**config.mk**
```make
export PLATFORM = asap7
export DESIGN_NAME = pixel_write_buffer
export DESIGN_NICKNAME = d
export VERILOG_FILES = /design/src/rtl/pixel_write_buffer.sv
export SDC_FILE = /design/constraint.sdc
export NUM_CORES = 1
export LEC_CHECK = 0
export ABC_AREA = 1
export BUFFER_PORTS_ARGS = -buffer_cell BUFx2_ASAP7_75t_R
export CAP_MARGIN = 20
export CORE_MARGIN = 1.5
export CORE_UTILIZATION = 35
export CORNER = TC
export CTS_CLUSTER_DIAMETER = 50
export CTS_CLUSTER_SIZE = 12
export DETAILED_ROUTE_END_ITERATION = 6
export GPL_TIMING_DRIVEN = 0
export PLACE_DENSITY_LB_ADDON = 0.08
export SLEW_MARGIN = 40
export SYNTH_ARGS = -nofsm -noshare
export SYNTH_HDL_FRONTEND = slang
export SYNTH_SLANG_ARGS = --single-unit
export TNS_END_PERCENT = 20
```
**constraint.sdc**
```tcl
# times in ps, capacitances in fF
create_clock -name clock -period 524 [get_ports clock]
set_input_delay 104.8 -clock clock [delete_from_list [all_inputs] [get_ports clock]]
set_output_delay 104.8 -clock clock [all_outputs]
set_load 5 [all_outputs]
```
**src/rtl/pixel_write_buffer.sv**
```systemverilog
// pixel_write_buffer
//   Receives pixel plots from the sprite drawers and queues them in a small FIFO.
//   Each pixel's (x,y) becomes a linear 320x240 framebuffer address, and the
//   pixel is written to video RAM through a valid/ready handshake. On request,
//   the block also sweeps the whole screen with CLEAR_COLOR.
//
// Ports
//   clock, reset          : system clock (rising edge), async active-high reset
//   plot/xCoord/yCoord/color : pixel strobe and payload, one pixel per high cycle
//   clear_req             : single-cycle full-screen clear request
//   mem_addr/mem_data     : framebuffer write address (y*320+x) and colour
//   mem_we / mem_ready    : write valid / memory accepts this cycle
//   fifo_full             : FIFO holds DEPTH entries
//   overflow              : sticky, an in-range plot was dropped
//   busy                  : sweeping, FIFO non-empty or a write outstanding
//   clear_done            : one-cycle pulse at the end of a sweep
module pixel_write_buffer #(
    parameter int unsigned DEPTH       = 8,
    parameter int unsigned X_MAX       = 320,
    parameter int unsigned Y_MAX       = 240,
    parameter logic [2:0]  CLEAR_COLOR = 3'b111
) (
    input  logic        clock,
    input  logic        reset,
    input  logic        plot,
    input  logic [8:0]  xCoord,
    input  logic [7:0]  yCoord,
    input  logic [2:0]  color,
    input  logic        clear_req,
    output logic [16:0] mem_addr,
    output logic [2:0]  mem_data,
    output logic        mem_we,
    input  logic        mem_ready,
    output logic        fifo_full,
    output logic        overflow,
    output logic        busy,
    output logic        clear_done
);

    localparam int unsigned AW = $clog2(DEPTH);
    localparam int unsigned CW = AW + 1;
    localparam logic [CW-1:0] FULL_CNT  = CW'(DEPTH);
    localparam logic [16:0]   LAST_ADDR = 17'(X_MAX * Y_MAX - 1);

    typedef enum logic [1:0] {
        StRun,
        StClearWait,
        StClear
    } state_e;

    state_e        r_state;
    logic [16:0]   r_addr;
    logic [2:0]    r_data;
    logic          r_we;
    logic          r_clear_done;
    logic          r_overflow;

    // FIFO entry layout: {x[8:0], y[7:0], color[2:0]}
    logic [19:0]   r_mem [DEPTH];
    logic [AW-1:0] r_wptr;
    logic [AW-1:0] r_rptr;
    logic [CW-1:0] r_count;

    logic          w_in_range;
    logic          w_full;
    logic          w_empty;
    logic          w_flush;
    logic          w_push;
    logic          w_pop;
    logic          w_xfer;
    logic          w_out_free;
    logic [19:0]   w_head;
    logic [8:0]    w_head_x;
    logic [7:0]    w_head_y;
    logic [16:0]   w_head_addr;

    assign w_in_range = (32'(xCoord) < X_MAX) && (32'(yCoord) < Y_MAX);
    assign w_full     = (r_count == FULL_CNT);
    assign w_empty    = (r_count == '0);
    // A clear request in RUN discards everything queued, including this cycle's push.
    assign w_flush    = (r_state == StRun) && clear_req;
    assign w_push     = plot && w_in_range && !w_full && !w_flush;
    assign w_xfer     = r_we && mem_ready;
    assign w_out_free = !r_we || mem_ready;
    assign w_pop      = (r_state == StRun) && !clear_req && !w_empty && w_out_free;

    assign w_head      = r_mem[r_rptr];
    assign w_head_x    = w_head[19:11];
    assign w_head_y    = w_head[10:3];
    // y*320 + x as shifts, kept at full 17-bit width
    assign w_head_addr = {1'b0, w_head_y, 8'b0} + {3'b0, w_head_y, 6'b0} + {8'b0, w_head_x};

    // FIFO pointers, occupancy and sticky overflow
    always_ff @(posedge clock or posedge reset) begin
        if (reset) begin
            r_wptr     <= '0;
            r_rptr     <= '0;
            r_count    <= '0;
            r_overflow <= 1'b0;
        end else begin
            // Dropped for lack of room, even if a pop frees a slot this same edge
            if (plot && w_in_range && w_full) begin
                r_overflow <= 1'b1;
            end
            if (w_flush) begin
                r_wptr  <= '0;
                r_rptr  <= '0;
                r_count <= '0;
            end else begin
                if (w_push) begin
                    r_wptr <= r_wptr + 1'b1;
                end
                if (w_pop) begin
                    r_rptr <= r_rptr + 1'b1;
                end
                r_count <= r_count + CW'(w_push) - CW'(w_pop);
            end
        end
    end

    always_ff @(posedge clock) begin
        if (w_push) begin
            r_mem[r_wptr] <= {xCoord, yCoord, color};
        end
    end

    // Control FSM and the registered write port
    always_ff @(posedge clock or posedge reset) begin
        if (reset) begin
            r_state      <= StRun;
            r_addr       <= '0;
            r_data       <= '0;
            r_we         <= 1'b0;
            r_clear_done <= 1'b0;
        end else begin
            r_clear_done <= 1'b0;
            unique case (r_state)
                StRun: begin
                    if (clear_req) begin
                        if (w_out_free) begin
                            r_state <= StClear;
                            r_addr  <= '0;
                            r_data  <= CLEAR_COLOR;
                            r_we    <= 1'b1;
                        end else begin
                            r_state <= StClearWait;
                        end
                    end else if (w_pop) begin
                        r_addr <= w_head_addr;
                        r_data <= w_head[2:0];
                        r_we   <= 1'b1;
                    end else if (w_xfer) begin
                        r_we <= 1'b0;
                    end
                end
                StClearWait: begin
                    // Let the stalled pixel go out, then start the sweep at 0
                    if (w_xfer) begin
                        r_state <= StClear;
                        r_addr  <= '0;
                        r_data  <= CLEAR_COLOR;
                        r_we    <= 1'b1;
                    end
                end
                StClear: begin
                    if (w_xfer) begin
                        if (r_addr == LAST_ADDR) begin
                            r_state      <= StRun;
                            r_we         <= 1'b0;
                            r_clear_done <= 1'b1;
                        end else begin
                            r_addr <= r_addr + 17'd1;
                        end
                    end
                end
                default: begin
                    r_state <= StRun;
                    r_we    <= 1'b0;
                end
            endcase
        end
    end

    assign mem_addr   = r_addr;
    assign mem_data   = r_data;
    assign mem_we     = r_we;
    assign fifo_full  = w_full;
    assign overflow   = r_overflow;
    assign clear_done = r_clear_done;
    assign busy       = (r_state != StRun) || !w_empty || r_we;

endmodule
```
==> results of run 1 <==
==> power groups by stage <==
stage / clock [W] / sequential (W) / combinational (W)
after floorplan: 0 / 0.000936 / 0.000765
after global placement: 0 / 0.000951 / 0.000846
after detailed placement: 0 / 0.000951 / 0.000850
after CTS: 0.000385 / 0.000935 / 0.000859
after global routing: 0.000399 / 0.000946 / 0.000905
final: 0.000379 / 0.000934 / 0.000854
==> worst max path at each step <==
stage,depth (start not counted),end,slack (ps),from
2_1_floorplan,15,mem_addr[13]$_DFFE_PP0P_,55,r_rptr[1]$_DFFE_PP0P_
3_3_place_gp,15,mem_addr[14]$_DFFE_PP0P_,-4,r_rptr[1]$_DFFE_PP0P_
3_5_place_dp,15,mem_addr[14]$_DFFE_PP0P_,-9,r_rptr[1]$_DFFE_PP0P_
4_1_cts,15,mem_addr[14]$_DFFE_PP0P_,3,r_rptr[0]$_DFFE_PP0P_
5_1_grt,15,mem_addr[14]$_DFFE_PP0P_,-2,r_rptr[0]$_DFFE_PP0P_
6_report,15,mem_addr[14]$_DFFE_PP0P_,17,r_rptr[0]$_DFFE_PP0P_
==> logic make-up (layout without fill, tap and decap cells) <==
logic type / Yosys count / in the layout / share of synthesized area
xor gates and xnor gates: 11 / 11 / 0.01135
and+or+nand+nor: 431 / 431 / 0.2492
buffers and inverters: 217 / 296 / 0.08584
other: 1 / 35 / 0.0002790
AOI/OAI and AO/OA: 408 / 408 / 0.2685
DFF: 195 / 195 / 0.3823
adders and majority gates: 2 / 2 / 0.002604
==> critical path, cell delays in order (launching register included) <==
cell	delay (ps)
DFFASRHQNx1	78
INVx4	33
BUFx4f	42
BUFx2	44
AO21x1	25
AOI21x1	10
OA22x2	34
FAx1	53
BUFx3	26
NOR2x2	15
OA21x2	32
NAND2x1	13
AOI21x1	21
OR2x2	25
NAND2x1	10
AOI21x1	13
==> layout make-up <==
| type | count | share of cell area |
|---|---|---|
| Buffer | 67 | 0.03850 |
| Clock buffer | 23 | 0.02741 |
| Clock inverter | 9 | 0.006769 |
| Inverter | 149 | 0.03943 |
| Multi-Input combinational cell | 852 | 0.4836 |
| Sequential cell | 195 | 0.3477 |
| Tap cell | 154 | 0.02606 |
| Tie cell | 35 | 0.008884 |
| Timing Repair Buffer | 48 | 0.02158 |
==> metal layers <==
layer,up-vias,global-route usage,share of wire
M1,4265,-,-
M2,6209,0.2088,0.46
M3,360,0.1680,0.48
M4,57,0.02061,0.046
M5,0,0.01879,0.021
M6,0,0,0
M7,-,0,0
==> metrics by stage <==
stage / instances / cell area [µm²] / power, W
floorplan: 1299 / 158.3 / 0.001701
global placement: 1498 / 166.0 / 0.001797
detailed placement: 1500 / 166.4 / 0.001801
CTS: 1533 / 172.4 / 0.002179
global route: 1532 / 172.3 / 0.002250
finish: 1532 / 172.3 / 0.002167
==> state kept, by name (all words and copies together), names as in the netlist, 2 cells and up <==
signal    count
mem_data      3
r_rptr        3
r_wptr        3
mem_addr     17
r_state       2
r_mem       160
r_count       4
==> repair_timing <==
action,in CTS,in global routing
gates cloned,0,0
setup endpoints to repair,3,4
setup buffers,1,0
pin swaps,1,0
gates resized for setup,0,2
==> cells in the final DEF, fill, tap and decap left out, types with 3 or more instances in the layout <==
cell	n
INVx1	142
XOR2x2	10
NAND2x1	86
INVx6	3
OA22x2	7
BUFx2	94
BUFx4f	4
OR2x2	4
AND3x1	23
AOI22x1	5
NOR2x1	266
INVx3	3
BUFx10	21
TIEHIx1	35
NOR2x2	14
AO32x1	11
NAND2x2	6
OR3x1	11
INVx2	4
AO21x1	200
DFFHQNx1	160
BUFx12f	7
DFFASRHQNx1	35
AOI21x1	57
OAI21x1	65
OA21x2	43
BUFx3	5
AO221x1	14
BUFx6f	3
AND2x2	16
==> results.txt, run 1 <==
----------------------------------------------------
[Clocking]
  H-tree lvl count ... 4
  Clock-pin slew reported for the worst setup and hold paths after clock tree synthesis ... 18 ps
  Root Buffer ... BUFx4
  TritonCTS buffer count ... 17
  Total of hold buffers inserted after clock tree synthesis ... 0
  TritonCTS Sinks ... 195
  Maximum buffer depth of the clock tree ... 2
  CTS tree ... done
  Clock insertion delay at the later pin of the skew report ... 95 ps

[Synth]
  Syn Inst Count ... 1265
  YS warnings ... 1
  Number of library cell types mapped by synthesis ... 40
  Synth top area cells ... DFFHQNx1 30%, NOR2x1 15%, AO21x1 11%, DFFASRHQNx1 8.5%, OAI21x1 4.8%
  Average cell area after synthesis ... 0.1239 µm²
  Post-synth design cell area ... 156.8 µm²
  Top-count cell post-synth ... NOR2x1
  Area leader, netlist ... DFFHQNx1
  Synth Flop Type ... DFFHQNx1
  Top-area cell type share of the netlist area ... 0.2976
  Fraction of synthesis flops using an asynchronous set or reset pin ... 0.1795
  Sequential element share of the synthesized area ... 0.3823
  Most used standard cells in the synthesized netlist ... 266 x NOR2x1, 200 x AO21x1, 160 x DFFHQNx1
  FF+latch count, synth ... 195

[Routing]
  Wire length per cell ... 2.653 µm
  Number of nets with antenna violations after detailed routing ... 0
  Initial DRC Count ... 155
  Number of vias after detailed routing ... 10890
  Number of detailed-route iterations in the first pass ... 4
  DRC violation count after routing ... 0
  Wire length after detailed routing ... 4064 µm
  M3 WL post-DR ... 1932 µm
  DRT M2 WL ... 1860 µm
  Per-cell via count in the routed design ... 7.109
  M4 wirelength from detailed routing ... 186 µm

[Power]
  Int Pwr ... 0.001393 W
  Clk network pwr share ... 0.175
  Sequential fraction of design power ... 0.431
  Power density over the cells ... 12580 mW/mm²
  Leakage power total ... 142.3 nW
  Net switching power figure ... 0.0007742 W
  IR Drop Worst-Case VDD ... 3829 µV
  Part of the total power dissipated in combinational logic ... 0.394
  Switching part of the total ... 0.3572

[Cells and area]
  Area occupied by registers ... 59.92 µm²
  Nets@finish ... 1392
  Antenna diode count ... 0
  Total area of multi-input combinational cells ... 83.34 µm²
  Fraction of the core area covered by cells at the end of the flow ... 0.3926
  Ratio of cells with drive above 1 in the final layout ... 0.1865
  Filler cells ... 2308
  Area growth syn-to-layout ... 9.924%

[GRT]
  Overflow left after global routing ... 0
  Pin count of the biggest net entering global routing ... 18
  Via count of the first global-routing pass ... 9971
  Wire length of the first global-routing pass ... 6038 µm
  Total global routing track utilization ... 0.08544

[STA]
  Transition time of the tightest slew-check pin ... 91.25 ps
  Final setup slack of the worst path ... 16.63 ps
  Number of pins exceeding their max-slew limit in the final report ... 0
  Highest attainable clock frequency ... 1971 MHz
  Number of hold-slack violations in the final timing report ... 0
  Fin crit period ... 507.4 ps
  Summed negative setup slack over all endpoints ... 0 ps
  Clock Skews ... 8.050 ps
  Final hold slack ... 19.84 ps
  Portion of the clock cycle consumed by the worst path in the final layout ... 0.9683
  Number of setup violations in the final report ... 0
  Worst slew margin relative to its limit ... 0.7149

[Setup path]
  Startpoint of the lowest-slack register-to-register path ... r_rptr[0]$_DFFE_PP0P_
  Endpoint kind of the worst setup timing path ... flop
  Critical Path Fanout Max ... 10
  Startpoint-to-endpoint class of the critical path ... reg2reg
  Arrival time of data at the critical path endpoint ... 579 ps
  Data required time at the worst endpoint ... 595 ps
  Startpoint Class ... flop
  Cells on worst reg2reg path ... 15
  Worst R2R End ... mem_addr[14]$_DFFE_PP0P_
  Worst R2R Setup Slack ... 17 ps

[Placed design]
  Post-Place Worst Slack ... -8.520 ps
  RD Place Congestion ... 0.5680
  HPWL after detailed placement ... 2908 µm
  Number of port buffers ... 45

[Floorplanning]
  Die height ... 24.16 µm
  Die area ... 583.9 µm²
  Floorplan Core Area ... 439.0 µm²
  Effective utilization at floorplan ... 0.3571
  IO Pins ... 50
  X dimension of the die ... 24.16 µm
  Placement row count ... 77

[Job]
  Count of maximum capacitance violations ... 0

[Hold path]
  Worst hold path type ... in2async

[Outcome]
  Status ... finished clean

----------------------------------------------------
Power figures use the tool's default switching activity.
==> run 2, diff against run 1 <==
ABC_AREA = not set   (was 1)
==> run 2 against run 1 <==
The run now ends with negative setup slack unresolved. Core utilization up 0.50 points. Synthesized cell count shrank 8.2%. Global-route usage decreased by 0.38 points. Clock power increased by 3%. Die area fell by 3.8%. Cell area decreased by 2.1%. Synthesized area fell by 4.3%. Non-clock buffer count up 33. Register-to-register slack got worse by 51 ps. Wire length decreased by 5.7%.
==> results.txt, run 2 <==
----------------------------------------------------
[GRT]
  M4 usage ... 0.01667 (-0.003948)
  Wire length of the first global-routing pass ... 5585 µm (-7.5%)
  Via count of the first global-routing pass ... 9317 (-6.6%)
  M2 track demand over resource ... 0.2048 (-0.004027)
  Total global routing track utilization ... 0.08164 (-0.003799)
  Pin count of the biggest net entering global routing ... 29 (+11)
  Overflow left after global routing ... 0 (unchanged)
  Most utilized layer in the global route result ... M2
  M3 track utilization from global routing ... 0.1577 (-0.01028)

[Floorplanning]
  IO Pins ... 50 (unchanged)
  Effective utilization at floorplan ... 0.3534 (-0.003684)
  Placement row count ... 76 (-1.3%)
  X dimension of the die ... 23.70 µm (-1.9%)
  Die area ... 561.7 µm² (-3.8%)
  Floorplan Core Area ... 424.4 µm² (-3.3%)
  Die height ... 23.70 µm (-1.9%)

[Clocking]
  Clock-pin slew reported for the worst setup and hold paths after clock tree synthesis ... 19 ps (about the same)
  H-tree lvl count ... 4 (unchanged)
  Maximum buffer depth of the clock tree ... 2 (unchanged)
  Clock insertion delay at the later pin of the skew report ... 96 ps (about the same)
  CTS tree ... done
  Root Buffer ... BUFx4
  TritonCTS buffer count ... 17 (unchanged)
  TritonCTS Sinks ... 195 (unchanged)

[Cells and area]
  Flip-flop count of the largest register after layout ... 160 (unchanged)
  Nets@finish ... 1305 (-6.3%)
  Commonest cells after routing, fill and taps aside ... 213 x NAND2x1, 160 x DFFHQNx1, 143 x OA21x2, 105 x INVx1, 103 x BUFx2
  Ratio of cells with drive above 1 in the final layout ... 0.3767 (+0.1902)
  Filler cells ... 2176 (-5.7%)
  Area growth syn-to-layout ... 12.47%
  Post-route cell area ... 168.7 µm² (-2.1%)
  Fraction of the core area covered by cells at the end of the flow ... 0.3975 (+0.004953)
  Most common cell after layout, fill and taps aside ... NAND2x1
  Top reg by flops ... r_mem
  Filler-free cell count of the finished design ... 1442 (-5.9%)
  Antenna diode count ... 0 (unchanged)

[Synth]
  Simple-gate area share of the yosys netlist ... 0.2367 (-0.01248)
  Sequential element share of the synthesized area ... 0.3995 (+0.01724)
  Dominant combinational cell family by area after synthesis ... compound AO/OA/AOI/OAI gates
  Arithmetic-cell share of the synthesized area counting full adders, half adders and majority gates ... 0.004471 (+0.001867)
  Fraction of synthesis flops using an asynchronous set or reset pin ... 0.1795 (unchanged)
  Synth top area cells ... DFFHQNx1 31%, NAND2x1 13%, OA21x2 9.7%, DFFASRHQNx1 8.8%, OA211x2 4.8%
  Syn Inst Count ... 1161 (-8.2%)
  Most used standard cells in the synthesized netlist ... 217 x NAND2x1, 160 x DFFHQNx1, 143 x OA21x2
  Post-synth design cell area ... 150.0 µm² (-4.3%)
  Number of library cell types mapped by synthesis ... 46 (+15%)
  Area leader, netlist ... DFFHQNx1
  Synth Flop Type ... DFFHQNx1
  Top-count cell post-synth ... NAND2x1
  Average cell area after synthesis ... 0.1292 µm² (+4.3%)
  Top-area cell type share of the netlist area ... 0.3110 (+0.01342)
  FF+latch count, synth ... 195 (unchanged)
  Xor/xnor share of the synthesized area ... 0.03023 (+0.01888)
  YS warnings ... 1 (unchanged)
  Synthesized-area fraction occupied by ao, oa, aoi and oai cells ... 0.2467 (-0.02181)

[Routing]
  Wire length per cell ... 2.657 µm (+0.15%)
  Per-cell via count in the routed design ... 7.374 (+3.7%)
  Number of detailed-route iterations in the first pass ... 4 (unchanged)
  Initial DRC Count ... 209 (+35%)
  Number of vias after detailed routing ... 10630 (-2.4%)
  DRC violation count after routing ... 0 (unchanged)
  Number of nets with antenna violations after detailed routing ... 0 (unchanged)
  Wire length after detailed routing ... 3831 µm (-5.7%)

[Placed design]
  RD Place Congestion ... 0.5609 (-1.2%)
  HPWL after detailed placement ... 2692 µm (-7.4%)
  Placed inst area ... 160.3 µm² (-3.7%)
  Placed Cells incl. Taps ... 1391 (-7.3%)
  Number of port buffers ... 42 (-6.7%)

[Setup path]
  Endpoint kind of the worst setup timing path ... flop
  Most prevalent standard cell on the critical path ... AO221x1
  Critical Path Fanout Max ... 7 (-3)
  Data required time at the worst endpoint ... 600 ps (+5 ps)
  CP max-delay cell ... DFFASRHQNx1
  Arrival time of data at the critical path endpoint ... 634 ps (+55 ps)
  Startpoint of the lowest-slack register-to-register path ... r_rptr[1]$_DFFE_PP0P_
  Start point of the critical path ... r_rptr[1]$_DFFE_PP0P_
  Startpoint-to-endpoint class of the critical path ... reg2reg
  Startpoint Class ... flop
  Peak per-stage delay on the critical path ... 67 ps (-11 ps)
  Chain of cells forming the critical path ... BUFx12, BUFx12f, BUFx12f, OA211x2, OR4x1, FAx1, INVx1, OA31x2, AND3x1, OA21x2, AO221x1, OA211x2, AO221x1, XOR2x2, AO221x1

[Power]
  Leakage power total ... 144.6 nW (+1.6%)
  IR Drop Worst-Case VDD ... 5913 µV (+54%)
  Power density over the cells ... 16820 mW/mm² (+34%)

[STA]
  Highest attainable clock frequency ... 1792 MHz (-9.1%)
  Final hold slack ... 15.43 ps (-4.410 ps)
  Portion of the clock cycle consumed by the worst path in the final layout ... 1.065 (+0.09669)
  RSZ-0062 raised after global routing ... true
  Number of hold-slack violations in the final timing report ... 0 (unchanged)
  Worst slew margin relative to its limit ... 0.7409 (+0.02600)
  Clock Skews ... 13.40 ps (+5.345 ps)
  Number of setup violations in the final report ... 7 (+7)
  Number of pins exceeding their max-slew limit in the final report ... 0 (unchanged)
  Fin crit period ... 558.0 ps (+50.66 ps)
  Transition time of the tightest slew-check pin ... 82.93 ps (-8.321 ps)
  Final setup slack of the worst path ... -34.03 ps (-50.66 ps)

[Outcome]
  Violated checks ... negative setup slack
  Status ... finished, violations left

[Job]
  Count of maximum capacitance violations ... 0 (unchanged)

[Hold path]
  Worst hold path type ... in2async

----------------------------------------------------
[run 2: cell count changes after synthesis, sizes merged, moves of 14 or more]
| cell | before | now |
|---|---|---|
| NOR2 | 280 | 52 |
| OAI21 | 65 | 9 |
| INV | 149 | 109 |
| XNOR2 | 0 | 22 |
| AO21 | 200 | 75 |
| BUF | 68 | 84 |
| AND2 | 17 | 31 |
| OA211 | 1 | 62 |
| OA21 | 43 | 143 |
| AOI21 | 57 | 8 |
| NAND2 | 92 | 217 |
| OR3 | 11 | 49 |
[run 2: cell type report]
cell class              count  area, µm²  area share
multi-input cells         772      78.27      0.4639
flip-flops and latches    195      59.92      0.3552
plain buffers              79      7.655     0.04537
repair buffers             69      6.051     0.03587
clock buffers              28      5.613     0.03327
inverters                 109      4.972     0.02947
well taps                 152      4.432     0.02627
tie cells                  35      1.531    0.009074
clock inverters             3     0.2624    0.001556
[run 2: where the power goes]
group          internal, W  switching (W)  leakage [nW]
logic             0.000816       0.000658          93.9
registers         0.000809       0.000165          42.1
clock network     0.000222       0.000167          8.61
total              0.00185       0.000990           145
[run 2: repair_timing]
action | 4_1_cts | 5_1_grt
setup buffers | 17 | 8
resized for setup | 16 | 10
cloned | 0 | 1
hold buffers | 0 | 0
endpoints found under the setup margin | 8 | 8
pin swaps | 11 | 14
[run 2: through the flow]
step / power, W / TNS (ps) / worst slack, ps
finish: 0.002838 / -186.1 / -34.03
global route: 0.002942 / -276.3 / -45.30
CTS: 0.002852 / -224.8 / -41.34
detailed placement: 0.002432 / -625.4 / -101.7
global placement: 0.002428 / -628.6 / -103.1
floorplan: 0.002244 / -182.4 / -41.64
[run 2: final timing paths]
check                           slack [ps]  cells past startpoint                       end
worst max-delay path                   -34                     15  mem_addr[13]$_DFFE_PP0P_
worst min-delay path                    15                      2    r_state[1]$_DFFE_PP0P_
worst max register to register         -34                     15  mem_addr[13]$_DFFE_PP0P_
worst min register to register          56                      1      overflow$_DFFE_PP0P_
max in group asynchronous              451                      3     r_rptr[0]$_DFFE_PP0P_
min in group clock                      44                      2    r_mem[0][16]$_DFFE_PP_
[run 2: routing by layer]
layer / part of all wire / wire length, µm
M2: 0.46 / 1749
M3: 0.47 / 1788
M4: 0.058 / 221
M5: 0.019 / 71
M6: 0 / 0
M7: 0 / 0
[run 2: kinds of logic after synthesis]
group / count (synthesis)
XOR/XNOR: 28
AO/OA/AOI/OAI: 341
buffers and inverters: 193
other: 1
AND/OR/NAND/NOR: 399
adder cells (fa/ha/maj): 4
flip-flops: 195
[run 2: worst max-delay path, delay by kind of cell (launching register included)]
kind	cells	cell delay [ps]
AOI/OAI and AO/OA	7	215
xor gates and xnor gates	1	34
adders and majority gates	1	44
buffers and inverters	4	99
DFF	1	67
and+or+nand+nor	2	77
==> run 3, diff against run 2 <==
CORE_UTILIZATION = 45   (was 35)
==> run 3 against run 2 <==
The flow still finishes with violations (negative setup slack). Sequential share of layout area up 0.058 points. Count of clock-buffer cells in the layout down 5. Sequential cell count unchanged. Die area down 20%. Clock skew down 6.6 ps. Wire length down 8.5%. Core utilization up 11 points. Critical path type unchanged. Largest power group unchanged.
==> results.txt, run 3 (synthesis gave the netlist of run 2 again) <==
----------------------------------------------------
[GRT]
  Total global routing track utilization ... 0.09232 (+0.01068)
  Wire length of the first global-routing pass ... 5212 µm (-6.7%)
  Pin count of the biggest net entering global routing ... 29 (unchanged)
  Overflow left after global routing ... 0 (unchanged)
  Via count of the first global-routing pass ... 9233 (-0.90%)

[Floorplanning]
  X dimension of the die ... 21.26 µm (-10%)
  Die height ... 21.26 µm (-10%)
  Die area ... 451.9 µm² (-20%)
  Floorplan Core Area ... 329.2 µm² (-22%)
  IO Pins ... 50 (unchanged)
  Placement row count ... 67 (-12%)
  Effective utilization at floorplan ... 0.4556 (+0.1022)

[STA]
  Worst slew margin relative to its limit ... 0.7252 (-0.01565)
  Portion of the clock cycle consumed by the worst path in the final layout ... 1.042 (-0.02319)
  Number of pins exceeding their max-slew limit in the final report ... 0 (unchanged)
  Final setup slack of the worst path ... -21.88 ps (+12.15 ps)
  Highest attainable clock frequency ... 1832 MHz (+2.2%)
  Fin crit period ... 545.9 ps (-12.15 ps)
  Clock Skews ... 6.803 ps (-6.592 ps)
  Final hold slack ... 20.28 ps (+4.854 ps)
  Transition time of the tightest slew-check pin ... 87.93 ps (+5.007 ps)
  Number of setup violations in the final report ... 6 (-1)
  RSZ-0062 raised after global routing ... true
  Number of hold-slack violations in the final timing report ... 0 (unchanged)

[Routing]
  Number of detailed-route iterations in the first pass ... 4 (unchanged)
  M3 WL post-DR ... 1607 µm (-10%)
  DRT M2 WL ... 1544 µm (-12%)
  Number of vias after detailed routing ... 10580 (-0.50%)
  M4 wirelength from detailed routing ... 289 µm (+31%)
  DRC violation count after routing ... 0 (unchanged)
  Wire length per cell ... 2.454 µm (-7.6%)
  Per-cell via count in the routed design ... 7.409 (+0.48%)
  Initial DRC Count ... 186 (-11%)
  Wire length after detailed routing ... 3504 µm (-8.5%)
  Highest metal used ... M5
  Number of nets with antenna violations after detailed routing ... 0 (unchanged)

[Clocking]
  Maximum buffer depth of the clock tree ... 2 (unchanged)
  Root Buffer ... BUFx4
  Clock insertion delay at the later pin of the skew report ... 89 ps (-6 ps)
  TritonCTS Sinks ... 195 (unchanged)
  Clock-pin slew reported for the worst setup and hold paths after clock tree synthesis ... 21 ps (+2 ps)
  CTS tree ... done
  H-tree lvl count ... 4 (unchanged)
  TritonCTS buffer count ... 17 (unchanged)
  Total of hold buffers inserted after clock tree synthesis ... 0 (unchanged)

[Cells and area]
  Most common cell after layout, fill and taps aside ... NAND2x1
  Commonest cells after routing, fill and taps aside ... 216 x NAND2x1, 160 x DFFHQNx1, 143 x OA21x2, 105 x INVx1, 101 x BUFx2
  Nets@finish ... 1308 (+0.23%)
  Fraction of the core area covered by cells at the end of the flow ... 0.5116 (+0.1141)
  Antenna diode count ... 0 (unchanged)
  Ratio of cells with drive above 1 in the final layout ... 0.3756 (-0.001165)
  Area growth syn-to-layout ... 12.29%
  Top reg by flops ... r_mem
  Flip-flop count of the largest register after layout ... 160 (unchanged)
  Filler cells ... 1775 (-18%)

[Placed design]
  Post-Place Worst Slack ... -90.44 ps (+11.21 ps)
  RD Place Congestion ... 0.5733 (+2.2%)
  HPWL after detailed placement ... 2479 µm (-7.9%)
  Number of port buffers ... 42 (unchanged)

[Setup path]
  Startpoint of the lowest-slack register-to-register path ... r_rptr[0]$_DFFE_PP0P_
  Count of buffer and inverter cells on the critical path ... 3 (-1)
  CP max-delay cell ... DFFASRHQNx1
  Arrival time of data at the critical path endpoint ... 615 ps (-19 ps)
  Data required time at the worst endpoint ... 593 ps (-7 ps)
  Chain of cells forming the critical path ... BUFx6f, INVx3, AND2x4, OA211x2, OR4x1, FAx1, INVx1, OA31x2, AND3x1, OA21x2, AO221x1, OA211x2, AO221x1, XOR2x2, AO221x1
  Kind of cell with the highest combined delay on the critical path ... compound AO/OA/AOI/OAI gates
  Startpoint Class ... flop
  Critical Path Fanout Max ... 8 (+1)
  Endpoint kind of the worst setup timing path ... flop
  Start point of the critical path ... r_rptr[0]$_DFFE_PP0P_
  Peak per-stage delay on the critical path ... 61 ps (-6 ps)
  Most prevalent standard cell on the critical path ... AO221x1
  Startpoint-to-endpoint class of the critical path ... reg2reg

[Power]
  Leakage power total ... 144.9 nW (+0.22%)
  Power density over the cells ... 16770 mW/mm² (-0.34%)
  IR Drop Worst-Case VDD ... 5353 µV (-9.5%)

[Hold path]
  Worst hold path type ... in2async

[Job]
  Count of maximum capacitance violations ... 0 (unchanged)

[Outcome]
  Violated checks ... negative setup slack
  Status ... finished, violations left

----------------------------------------------------
==> run 3: cell count changes in the layout (fill, tap and decap cells not counted), sizes merged <==
cell,change
CKINVDC,+1
BUF,-2
INV,+5
==> run 3: worst reg2reg max path, stage delays in order (launching register included) <==
cell and delay [ps]:
DFFASRHQNx1 61, BUFx6f 25, INVx3 21, AND2x4 28
OA211x2 40, OR4x1 55, FAx1 44, INVx1 19
OA31x2 32, AND3x1 20, OA21x2 24, AO221x1 33
OA211x2 34, AO221x1 33, XOR2x2 34, AO221x1 24
==> run 3: layout make-up <==
class | instances | area (µm²) | area share
repair buffers | 74 | 6.517 | 0.03869
clock buffers | 23 | 5.030 | 0.02986
inverters | 109 | 4.972 | 0.02952
plain buffers | 77 | 7.334 | 0.04354
multi-input cells | 772 | 78.08 | 0.4636
clock inverters | 9 | 1.137 | 0.006752
flip-flops and latches | 195 | 59.92 | 0.3558
well taps | 134 | 3.907 | 0.02320
tie cells | 35 | 1.531 | 0.009089
==> run 3: through the flow <==
stage / instances / setup TNS [ps] / total power, W / instance area (µm²)
finish: 1428 / -106.5 / 0.002824 / 168.4
CTS: 1421 / -132.5 / 0.002827 / 167.5
global route: 1428 / -189.1 / 0.002922 / 168.4
global placement: 1371 / -547.0 / 0.002413 / 159.3
floorplan: 1195 / -182.4 / 0.002244 / 152.3
detailed placement: 1373 / -542.1 / 0.002417 / 159.7
==> run 3: where the power goes <==
group	switching [W]	internal, W
Clock	0.000177	0.000211
Combinational	0.000646	0.000816
Sequential	0.000165	0.000809
Total	0.000988	0.00184
==> run 3: path summary, 6_finish.rpt <==
check,slack (ps),to,depth (start not counted)
worst max-delay path,-22,mem_addr[13]$_DFFE_PP0P_,15
worst min-delay path,20,mem_addr[2]$_DFFE_PP0P_,2
worst max register to register,-22,mem_addr[13]$_DFFE_PP0P_,15
worst min register to register,56,overflow$_DFFE_PP0P_,1
max in group asynchronous,412,r_count[0]$_DFF_PP0_,4
min in group clock,49,r_mem[0][4]$_DFFE_PP_,2
==> run 3: layer usage <==
metal | track usage | vias to the layer above
M7 | 0 | -
M6 | 0 | 0
M5 | 0.01686 | 0
M4 | 0.02840 | 49
M3 | 0.1746 | 498
M2 | 0.2309 | 5957
M1 | - | 4076
==> run 3: what timing repair did <==
| action | CTS | global route |
|---|---|---|
| setup endpoints to repair | 8 | 7 |
| cloned | 0 | 1 |
| setup buffers | 22 | 7 |
| resized for setup | 22 | 5 |
| pin swaps | 17 | 8 |
